## config.mk

```make
export PLATFORM = ihp-sg13g2
export DESIGN_NAME = char_state_handler
export DESIGN_NICKNAME = d
export VERILOG_FILES = /design/src/rtl/char_state_handler.sv
export SDC_FILE = /design/constraint.sdc
export NUM_CORES = 1
export LEC_CHECK = 0
export BUFFER_PORTS_ARGS = -buffer_cell sg13g2_buf_2
export CAP_MARGIN = 20
export CORE_AREA = 20 20 83 86
export DETAILED_ROUTE_END_ITERATION = 7
export DIE_AREA = 0 0 103 106
export RECOVER_POWER = 50
export SKIP_CTS_REPAIR_TIMING = 1
export SYNTH_ARGS = -nofsm -noshare
export SYNTH_HDL_FRONTEND = slang
export SYNTH_SLANG_ARGS = --single-unit
export TNS_END_PERCENT = 20
```

## constraint.sdc

```tcl
create_clock -name clk -period 1.28 [get_ports clk]
set_input_delay 0.128 -clock clk [delete_from_list [all_inputs] [get_ports clk]]
set_output_delay 0.128 -clock clk [all_outputs]
set_load 0.1 [all_outputs]
```

## src/rtl/char_state_handler.sv

```systemverilog
// Per-player action FSM: movement from button levels, fixed-length
// attack phases advanced on the game frame tick.
module char_state_handler #(
  parameter int unsigned START_FRAMES        = 5,
  parameter int unsigned ACTIVE_FRAMES       = 2,
  parameter int unsigned RECOVERY_FRAMES     = 16,
  parameter int unsigned DIR_START_FRAMES    = 4,
  parameter int unsigned DIR_ACTIVE_FRAMES   = 3,
  parameter int unsigned DIR_RECOVERY_FRAMES = 15
) (
  input  logic       clk,
  input  logic       rst_n,
  input  logic       frame_tick,
  input  logic       btn_left,
  input  logic       btn_right,
  input  logic       btn_attack,
  output logic [3:0] state,
  output logic       attack_hit,
  output logic       busy,
  output logic [4:0] frame_cnt
);

  typedef enum logic [3:0] {
    S_IDLE                = 4'd0,
    S_LEFT                = 4'd1,
    S_RIGHT               = 4'd2,
    S_ATTACK_START        = 4'd3,
    S_ATTACK_ACTIVE       = 4'd4,
    S_ATTACK_RECOVERY     = 4'd5,
    S_ATTACK_DIR_START    = 4'd6,
    S_ATTACK_DIR_ACTIVE   = 4'd7,
    S_ATTACK_DIR_RECOVERY = 4'd8
  } state_t;

  localparam logic [4:0] ST_LEN  = 5'(START_FRAMES - 1);
  localparam logic [4:0] AC_LEN  = 5'(ACTIVE_FRAMES - 1);
  localparam logic [4:0] RC_LEN  = 5'(RECOVERY_FRAMES - 1);
  localparam logic [4:0] DST_LEN = 5'(DIR_START_FRAMES - 1);
  localparam logic [4:0] DAC_LEN = 5'(DIR_ACTIVE_FRAMES - 1);
  localparam logic [4:0] DRC_LEN = 5'(DIR_RECOVERY_FRAMES - 1);

  state_t     st_q, st_d;
  logic [4:0] cnt_q, cnt_d;
  logic       pend_q, pend_d;
  logic       prev_q;
  logic       rise, mov, dir;

  assign rise = btn_attack & ~prev_q;
  assign mov  = (st_q == S_IDLE) || (st_q == S_LEFT) ||
                (st_q == S_RIGHT);
  assign dir  = btn_left ^ btn_right;

  always_ff @(posedge clk or negedge rst_n) begin
    if (!rst_n) begin
      st_q   <= S_IDLE;
      cnt_q  <= '0;
      pend_q <= 1'b0;
      prev_q <= 1'b0;
    end else begin
      st_q   <= st_d;
      cnt_q  <= cnt_d;
      pend_q <= pend_d;
      prev_q <= btn_attack;
    end
  end

  always_comb begin
    st_d   = st_q;
    cnt_d  = cnt_q;
    pend_d = pend_q;
    // a press seen this cycle only becomes usable on a later tick
    if (rise && mov) pend_d = 1'b1;
    if (frame_tick) begin
      if (mov) begin
        unique case (1'b1)
          pend_q && dir: begin
            st_d   = S_ATTACK_DIR_START;
            cnt_d  = DST_LEN;
            pend_d = 1'b0;
          end
          pend_q && !dir: begin
            st_d   = S_ATTACK_START;
            cnt_d  = ST_LEN;
            pend_d = 1'b0;
          end
          !pend_q && btn_left && !btn_right: begin
            st_d  = S_LEFT;
            cnt_d = '0;
          end
          !pend_q && btn_right && !btn_left: begin
            st_d  = S_RIGHT;
            cnt_d = '0;
          end
          default: begin
            st_d  = S_IDLE;
            cnt_d = '0;
          end
        endcase
      end else if (cnt_q != 5'd0) begin
        cnt_d = cnt_q - 5'd1;
      end else begin
        unique case (st_q)
          S_ATTACK_START: begin
            st_d  = S_ATTACK_ACTIVE;
            cnt_d = AC_LEN;
          end
          S_ATTACK_ACTIVE: begin
            st_d  = S_ATTACK_RECOVERY;
            cnt_d = RC_LEN;
          end
          S_ATTACK_DIR_START: begin
            st_d  = S_ATTACK_DIR_ACTIVE;
            cnt_d = DAC_LEN;
          end
          S_ATTACK_DIR_ACTIVE: begin
            st_d  = S_ATTACK_DIR_RECOVERY;
            cnt_d = DRC_LEN;
          end
          default: begin
            st_d  = S_IDLE;
            cnt_d = '0;
          end
        endcase
      end
    end
  end

  assign state      = st_q;
  assign frame_cnt  = cnt_q;
  assign busy       = !mov;
  assign attack_hit = (st_q == S_ATTACK_ACTIVE) ||
                      (st_q == S_ATTACK_DIR_ACTIVE);

endmodule

```

---- Yosys cells after proc, flatten, opt, wreduce, memory -nomap -nowiden ----
Cells that the tools add are included.
cells by class
  bitwise logic cells ..................... 3
  reduce and logical (&&, ||, !) cells .... 19
  add/subtract/negate cells ............... 1
  eq/ne operators ......................... 7
  muxes and demuxes ....................... 12
  magnitude comparators ................... 0
  div/mod/pow operators ................... 0
  shifts and indexed selects .............. 0
  multipliers ............................. 0
operators with widths
  kind                 count
  $pmux 4 s4           2
  $eq 4x3->1 const B   3
  $pmux 3 s4           1
  $mux 5               2
  $eq 4x2->1 const B   2
  $mux 4               2
  $logic_and 1x1->1    7
  $pmux 3 s2           1
  $logic_not 1->1      5
  $reduce_bool 5->1    1
  $sub 5x1->5 const B  1
  $eq 4x1->1 const B   1
  $logic_not 4->1      1
  $mux 1               4
  $logic_or 1x1->1     3
  $ne 2x2->1 const B   1
  $reduce_and 2->1     1
  $reduce_or 2->1      1
  $and 1x1->1          1
  $not 1->1            1
  $xor 1x1->1          1
word-level totals
  memory bits (read-only) ................. 0
  bits in writable memories ............... 0
  logic and storage cells ................. 46
  latch bits .............................. 0
  input bits .............................. 6
  output and inout port bits .............. 11
  flip-flop bits (word level) ............. 11
  memories ................................ 0

---- Longest topological paths before layout ----
Gate-level depths: netlist of the first run.
  depth after elaboration ................. 8
  gate-level depth with buffers ........... 6
  depth with buffers taken out ............ 5

---- Least setup slack after synthesis of the first run ----
OpenSTA, ideal clock, no wires.
  path kind ............................... flip-flop to flip-flop
  start ................................... register st_q[0], in the netlist state[0]
  end ..................................... register cnt_q[2], in the netlist frame_cnt[2]
  period minus slack after synthesis ...... 1.908 ns
  cell stages (with the launch flop) ...... 6
  path buffers ............................ 1
  path slack .............................. -0.628 ns
  arrival time ............................ 1.776 ns
  data required time ...................... 1.148 ns
  library setup time ...................... 0.132 ns
  cells stage by stage .................... dfrbpq_1 -> buf_4 -> nand2_2 -> a21oi_1 -> o21ai_1 -> a22oi_1
between the ends
  cells in the longest elaborated chain, start to end .. 4
RTL lines
  element                                                RTL line  text
  from (decl)                                            42        state_t st_q, st_d;
  from (signal assigned)                                 60        st_q <= st_d;
  $eq 4x3->1, or another cell as far along               102       unique case (st_q)
  $pmux 4 s4 / $logic_or 1x1->1 (equally long branches)  102, 49
  $mux 5 / $logic_or 1x1->1 (equally long branches)      99, 49
  $mux 5 *                                               74        if (mov) begin
  to (signal assigned)                                   61        cnt_q <= cnt_d;
  to (decl)                                              43        logic [4:0] cnt_q, cnt_d;
Every way passes the cells marked *; elsewhere a longest branch is shown, timed or not.
A chain may end at the register's enable or synchronous reset.

---- Worst setup path in the final report of the first run ----
  start ................................... register st_q[1], in the netlist state[1]
  end ..................................... output attack_hit
between the ends
  cells in the longest elaborated chain, start to end .. 2
RTL lines
  element                               RTL line  text
  $eq 4x3->1, on equally long branches  131, 132
  $logic_or 1x1->1 *                    131       assign attack_hit = (st_q == S_ATTACK_ACTIVE) ||
  to (decl)                             18        output logic attack_hit,
Marked as above.

==> flow_metrics.tcl, run 1 <==
set metrics [dict create \
    end_kind "primary output" \
    hold_end "prev_q" \
    syn-num-nets 96 \
    postSynthCellCount 90 \
    vias 704 \
    place_congestion 0.515 \
    numPlacedInstances 110 \
    yosys.area.top_type_share_pct 41.4 \
    final_cell_mix "buf_2 (14), o21ai_1 (12), buf_1 (11), inv_1 (9)" \
    final_nets 121 \
    hold_ws_ns 0.0527 \
    row_count 16 \
    tap_cells 0 \
    clkSlewWorstSetupHoldPaths_ns 0.06 \
    dp_slack_ns 0.203 \
    p_leak_nw 144 \
    drc 0 \
    drt_wl_total_mm 2.73 \
    drv_slew 0 \
    numCtsBuffers 3 \
    hold_viol_final 0 \
    synth_cell_types 29 \
    tightest_slew_ns 0.420 \
    syn_area_per_cell_um2 14.5 \
    ys_ff_latch 11 \
    place_hpwl_mm 2.22 \
    grt_max_degree 9 \
    cp.required_ns 1.15 \
    ys.warnings.count 1 \
    worst-r2r-cell-count 4 \
    start_util_pct 34.5 \
    grt_pass1_wl_mm 4.37 \
    r2r_slack_ns 0.16 \
    antenna_found_initial 0 \
    final_common_cell "buf_2" \
    drtIter0Drc 59 \
    core_area_um2 3770 \
    die_h_um 106 \
    critical_path_class "reg -> out" \
    fin_ws_ns 0.144 \
    cts_max_level 1 \
    status "finished, final reports clean" \
    gr-total-overflow 0 \
    io_pins 17 \
    synth_flop_cell "dfrbpq_1" \
    r2r-start "frame_cnt[0]" \
    power_per_cell_area_nw_per_um2 1270 \
    firstDrtPassIters 4 \
    cts_tree "built" \
    instances_no_fill 114 \
    clock-sinks 11 \
    clk_path_buf_depth 2 \
    arrival_ns 1.01 \
    rsz0062_at_grt "no" \
    fanout_violations 0 \
    via_per_inst 6.18 \
    numPortBuffers 16 \
    final_antenna_net_count 0 \
    min_period_ns 1.14 \
    area_delta_synth_final_pct 15.7 \
    start_kind "flip-flop" \
    whs_path_depth 1 \
    finalCritPeriodShare_pct 88.8 \
    dieArea_um2 10900 \
    syn_area_um2 1300 \
    max_freq_mhz 880 \
    diodes 0 \
    grt_pass1_vias 715 \
    reg2reg_to "state[2]" \
    synth_area_leaders "dfrbpq_1 (41%), o21ai_1 (8.4%), a22oi_1 (5.8%)" \
    fp.dieW_um 103 \
    vdd_drop_max_v 0.0127 \
    clock-root-buffer "buf_2" \
    drive_above_1_share_pct 21.9 \
    clk_latency_ns 0.17 \
    wire_per_inst_um 23.9 \
    relSlewSlack_pct 83.2 \
    synth_seq_area_share_pct 41.4 \
    grt_usage_pct 3.66 \
    synth_area_leader_cell "dfrbpq_1" \
    fin_worst_skew_ns 0.00826 \
    setup_viol 0 \
    hold_class "in -> reg" \
    maxCapViolations 0 \
    crit_fanout 8 \
    hold_start "btn_attack" \
]
-- synth_stat cells, types with 2 or more instances --
cell,n
a22oi_1,7
or2_1,3
nor4_1,2
o21ai_1,12
a21oi_1,8
nor2_1,5
dfrbpq_1,11
nand2_1,2
and2_1,5
xor2_1,2
nand2b_1,2
a21o_1,2
inv_1,9
nand3_1,4
a221oi_1,2
-- logic make-up (layout without fill, tap and decap cells) --
group	Yosys count	in the layout	share of synthesized area, %
flip-flops	11	11	41.4
XOR/XNOR	3	3	3.34
AND/OR/NAND/NOR	34	34	25.9
buffers and inverters	11	35	5.43
AO/OA/AOI/OAI	31	31	23.9
-- state kept, by name, summed over array words and instances, names as in the netlist --
register / count
prev_q: 1
state: 4
pend_q: 1
frame_cnt: 5
-- report_power, final --
group | total (mW) | internal, mW | switching (mW)
registers | 0.739 | 0.624 | 0.114
clock network | 0.123 | 0.0493 | 0.0740
logic | 1.06 | 0.290 | 0.768
total | 1.92 | 0.964 | 0.956
-- routing by layer --
layer / up-vias / routed length [um] / track usage [%]
Metal2: 314 / 1400 / 9.15
Metal1: 380 / - / -
Metal3: 10 / 1290 / 5.96
Metal5: - / 0 / 0
Metal4: 0 / 36 / 0
-- through the flow --
stage	power, mW	instance area, um^2	TNS, ns	utilization [%]
floorplan	1.60	1330	-0.0713	-
global placement	1.80	1480	0	39.3
detailed placement	1.81	1480	0	39.3
CTS	1.93	1520	0	40.2
global route	2.02	1510	0	40.0
finish	1.92	1510	0	40.0
-- area by class of cell --
class / count / area, um^2
clock buffer: 3 / 27.2
clock inverter: 1 / 5.44
fill: 264 / 2270
inverter: 9 / 50.8
multi-input combinational: 68 / 699
sequential: 11 / 546
timing repair buffer: 22 / 180
-- how the worst max path moves through the flow --
stage / start / end / slack [ns] / cells past startpoint
floorplan: state[0] / frame_cnt[2] / -0.05 / 5
global placement: frame_cnt[0] / state[2] / 0.25 / 4
detailed placement: frame_cnt[0] / state[2] / 0.20 / 4
CTS: state[1] / attack_hit / 0.14 / 4
global route: state[1] / attack_hit / 0.05 / 4
finish: state[1] / attack_hit / 0.14 / 4
-- worst max-delay path, cell delays in order (launching register included) --
cell	delay [ns]
dfrbpq_2	0.25
nand2_2	0.09
buf_1	0.15
a21oi_2	0.11
buf_2	0.24
(Power assumes the default switching activity.)
==> run 2: changes to the inputs <==
--- a/config.mk
+++ b/config.mk
@@ -5,6 +5,7 @@
 export SDC_FILE = /design/constraint.sdc
 export NUM_CORES = 1
 export LEC_CHECK = 0
+export ABC_AREA = 1
 export BUFFER_PORTS_ARGS = -buffer_cell sg13g2_buf_2
 export CAP_MARGIN = 20
 export CORE_AREA = 20 20 83 86
==> flow_metrics.tcl, run 2 <==
set metrics [dict create \
    synth_seq_area_share_pct 45.8 \
    clkSlewWorstSetupHoldPaths_ns 0.07 \
    crit_fanout 6 \
    wire_per_inst_um 20.2 \
    fin_worst_skew_ns 0.00223 \
    syn_area_per_cell_um2 13.9 \
    grtUsagemetal4_pct 0 \
    numPortBuffers 16 \
    min_period_ns 1.13 \
    grt_usage_pct 3.10 \
    syn-num-nets 91 \
    finalPower_mw 1.83 \
    hold_start "btn_attack" \
    fanout_violations 0 \
    fin_util_pct 36.1 \
    synth_flop_cell "dfrbpq_1" \
    clk_path_buf_depth 2 \
    synth_cell_types 19 \
    grt_max_degree 9 \
    relSlewSlack_pct 83.2 \
    grt_use_metal2_pct 6.80 \
    grt.busiest_layer "Metal2" \
    largest_reg_flops 5 \
    die_h_um 106 \
    synth_area_leader_cell "dfrbpq_1" \
    finalCritPeriodShare_pct 88.5 \
    crit_path_cell_trace "inv_1 -> nor3_2 -> a21oi_1 -> inv_2 -> buf_2" \
    p_leak_nw 155 \
    place_hpwl_mm 1.76 \
    synth_area_leaders "dfrbpq_1 (46%), nand2_1 (8.6%), nor2_1 (6.2%)" \
    n_fill_cell 258 \
    critical_path_class "reg -> out" \
    multiInputGateArea_um2 572 \
    slowest_delay_ns 0.22 \
    ys.warnings.count 1 \
    layout.area.seq_um2 546 \
    drtIter0Drc 20 \
    final_antenna_net_count 0 \
    end_kind "primary output" \
    final_common_cell "nand2_1" \
    vias 585 \
    vdd_drop_max_v 0.0104 \
    numCtsBuffers 3 \
    grtUsagemetal3_pct 5.73 \
    cts_max_level 1 \
    cp.required_ns 1.15 \
    instances_no_fill 106 \
    tightest_slew_ns 0.420 \
    postSynthCellCount 85 \
    synthTopCellsByCount "nand2_1 (14), dfrbpq_1 (11), inv_1 (11)" \
    dieArea_um2 10900 \
    core_area_um2 3770 \
    yosys.area.top_type_share_pct 45.8 \
    drc 0 \
    clock-root-buffer "buf_2" \
    numPlacedInstances 102 \
    rsz0062_at_grt "no" \
    via_per_inst 5.52 \
    hold_class "in -> reg" \
    start_util_pct 31.2 \
    fp.dieW_um 103 \
    clk_latency_ns 0.16 \
    grt_pass1_vias 643 \
    cts_tree "built" \
    area_delta_synth_final_pct 15.6 \
    syn_area_um2 1180 \
    status "finished, final reports clean" \
    grt_pass1_wl_mm 3.71 \
    ys_ff_latch 11 \
    max_freq_mhz 882 \
    start_kind "flip-flop" \
    setup_viol 0 \
    startpoint "state[2]" \
    final_cell_mix "nand2_1 (14), buf_2 (13), inv_1 (11), nor2_1 (10)" \
    crit_slowest_cell "dfrbpq_2" \
    synth.most_common_cell "nand2_1" \
    final_nets 113 \
    diodes 0 \
    row_count 16 \
    arrival_ns 1.01 \
    drv_slew 0 \
    gr-total-overflow 0 \
    hold_viol_final 0 \
    tns_ns 0 \
    place_congestion 0.508 \
    clock-sinks 11 \
    drive_above_1_share_pct 26.4 \
    drt_wl_total_mm 2.14 \
    io_pins 17 \
    r2r-start "frame_cnt[1]" \
    firstDrtPassIters 4 \
    power_per_cell_area_nw_per_um2 1350 \
    tap_cells 0 \
    maxCapViolations 0 \
    antenna_found_initial 0 \
]
## run 2: changes by cell type in the layout (fill, tap and decap cells not counted), sizes merged, moves of 4 or more
cell / previous run / this run
buf: 25 / 20
nor2: 6 / 13
or2: 4 / 0
nor3: 1 / 7
o21ai: 12 / 7
and2: 5 / 1
a22oi: 7 / 2
nand2: 3 / 18
## run 2: path summary, 6_finish.rpt
path	endpoint	slack (ns)	cells after the start
hold reg to reg	frame_cnt[4]	0.31	2
setup reg to reg	state[1]	0.36	5
max in group asynchronous	pend_q	0.78	2
setup / recovery	attack_hit	0.15	5
hold / removal	prev_q	0.05	1
min in group asynchronous	frame_cnt[2]	0.24	1
## run 2: area by class of cell
cell class | instances | area share, %
multi-input cells | 62 | 42.0
flip-flops and latches | 11 | 40.1
repair buffers | 17 | 10.4
inverters | 12 | 5.07
clock buffers | 3 | 2.00
clock inverters | 1 | 0.400
## run 2: logic make-up (layout without fill, tap and decap cells)
family | Yosys count | count (layout) | synth area share [%]
AO/OA/AOI/OAI | 15 | 15 | 11.9
XOR/XNOR | 3 | 3 | 3.70
buffers and inverters | 12 | 33 | 5.70
flip-flops | 11 | 11 | 45.8
AND/OR/NAND/NOR | 44 | 44 | 33.0
## run 2: critical path, delay by kind of cell, from the launching register on
family / cells / cell delay [ns]
buffers and inverters: 3 / 0.32
AND/OR/NAND/NOR: 1 / 0.16
AO/OA/AOI/OAI: 1 / 0.14
flip-flops: 1 / 0.22
## run 2: metrics by stage
stage / setup WS, ns / hold WS (ns) / area, um^2
after floorplan: 0.0935 / 0.160 / 1190
after global placement: 0.354 / 0.227 / 1340
after detailed placement: 0.334 / 0.228 / 1340
after CTS: 0.124 / 0.0454 / 1370
after global routing: 0.0533 / 0.0339 / 1360
final: 0.147 / 0.0505 / 1360
## run 2: metal layers
metal | wire length, um | part of all wire (%)
Metal4 | 18 | 0.84
Metal5 | 0 | 0
Metal2 | 1010 | 47
Metal3 | 1110 | 52
## run 2: power breakdown
part | total, mW | internal (mW) | switching [mW]
clock network | 0.122 | 0.0493 | 0.0730
registers | 0.710 | 0.628 | 0.0821
logic | 0.998 | 0.239 | 0.760
==> run 3: changes to the inputs <==
--- a/config.mk
+++ b/config.mk
@@ -11,9 +11,9 @@
 export CORE_AREA = 20 20 83 86
 export DETAILED_ROUTE_END_ITERATION = 7
 export DIE_AREA = 0 0 103 106
+export MAX_ROUTING_LAYER = Metal4
 export RECOVER_POWER = 50
 export SKIP_CTS_REPAIR_TIMING = 1
 export SYNTH_ARGS = -nofsm -noshare
 export SYNTH_HDL_FRONTEND = slang
 export SYNTH_SLANG_ARGS = --single-unit
-export TNS_END_PERCENT = 20
==> flow_metrics.tcl, run 3 (synthesis gave the netlist of run 2 again) <==
set metrics [dict create \
    relSlewSlack_pct 83.2 \
    vdd_drop_max_v 0.0104 \
    fp.dieW_um 103 \
    drt_wl_total_mm 2.14 \
    drc 0 \
    fin_ws_ns 0.146 \
    place_hpwl_mm 1.76 \
    wire_per_inst_um 20.2 \
    n_fill_cell 258 \
    r2r_slack_ns 0.37 \
    numPortBuffers 16 \
    antenna_found_initial 0 \
    diodes 0 \
    grt_max_degree 9 \
    firstDrtPassIters 4 \
    gr-total-overflow 0 \
    p_leak_nw 155 \
    clock-sinks 11 \
    worst-r2r-cell-count 6 \
    vias 587 \
    max_freq_mhz 882 \
    fin_worst_skew_ns 0.00340 \
    drtIter0Drc 17 \
    drv_slew 0 \
    power_per_cell_area_nw_per_um2 1340 \
    io_pins 17 \
    end_kind "primary output" \
    via_per_inst 5.54 \
    clk_latency_ns 0.16 \
    fin_util_pct 36.1 \
    tap_cells 0 \
    final_nets 113 \
    arrival_ns 1.01 \
    crit_fanout 6 \
    cp.required_ns 1.15 \
    startpoint "state[2]" \
    status "finished, final reports clean" \
    clk_path_buf_depth 2 \
    layout.area.seq_um2 546 \
    clock-root-buffer "buf_2" \
    place_congestion 0.628 \
    hold_viol_final 0 \
    grt_usage_pct 4.36 \
    critical_path_class "reg -> out" \
    dp_slack_ns 0.334 \
    maxCapViolations 0 \
    cts_max_level 1 \
    hold_class "in -> reg" \
    numPlacedInstances 102 \
    area_delta_synth_final_pct 15.6 \
    hold_ws_ns 0.0518 \
    numCtsBuffers 3 \
    instances_no_fill 106 \
    clkSlewWorstSetupHoldPaths_ns 0.07 \
    rsz0062_at_grt "no" \
    final_cell_mix "nand2_1 (14), buf_2 (13), inv_1 (11), nor2_1 (10)" \
    die_h_um 106 \
    min_period_ns 1.13 \
    tns_ns 0 \
    dieArea_um2 10900 \
    final_antenna_net_count 0 \
    start_util_pct 31.2 \
    stdcell_area_um2 1360 \
    crit_end "attack_hit" \
    finalPower_mw 1.83 \
    final_common_cell "nand2_1" \
    post_dp_cell_area_um2 1340 \
    drive_above_1_share_pct 26.4 \
    core_area_um2 3770 \
    row_count 16 \
    reg2reg_to "frame_cnt[0]" \
    r2r-start "state[3]" \
    fanout_violations 0 \
    cts_tree "built" \
    multiInputGateArea_um2 572 \
    finalCritPeriodShare_pct 88.6 \
    grt_pass1_wl_mm 3.71 \
    setup_viol 0 \
    largest_reg_flops 5 \
    grt_pass1_vias 654 \
    start_kind "flip-flop" \
    tightest_slew_ns 0.421 \
]
==> run 3: worst min path at each step <==
stage / from / endpoint / slack (ns) / cells after the start
after detailed placement: btn_attack / prev_q / 0.23 / 1
after global routing: btn_attack / prev_q / 0.03 / 1
after floorplan: btn_attack / prev_q / 0.16 / 0
after global placement: btn_attack / prev_q / 0.23 / 1
after CTS: btn_attack / prev_q / 0.05 / 1
final: btn_attack / prev_q / 0.05 / 1
==> run 3: where the power goes <==
part	total (mW)	switching, mW	internal [mW]
combinational	0.998	0.759	0.239
clock	0.122	0.0723	0.0492
sequential	0.710	0.0824	0.628
==> run 3: final cells by class <==
class | instances | area share (%)
timing repair buffer | 17 | 10.4
clock buffer | 3 | 2.00
multi-input combinational | 62 | 42.0
sequential | 11 | 40.1
inverter | 12 | 5.07
clock inverter | 1 | 0.400
==> run 3: routing by layer <==
metal	routed length, um	up-vias	global-route usage, %
Metal4	18	0	0
Metal5	0	-	-
Metal2	1010	257	6.80
Metal3	1110	6	5.73
Metal1	-	324	-
==> run 3: worst max-delay path: stages (launching register included) <==
cell and delay, ns:
dfrbpq_2 0.22, inv_1 0.06, nor3_2 0.16, a21oi_1 0.14, inv_2 0.05, buf_2 0.21
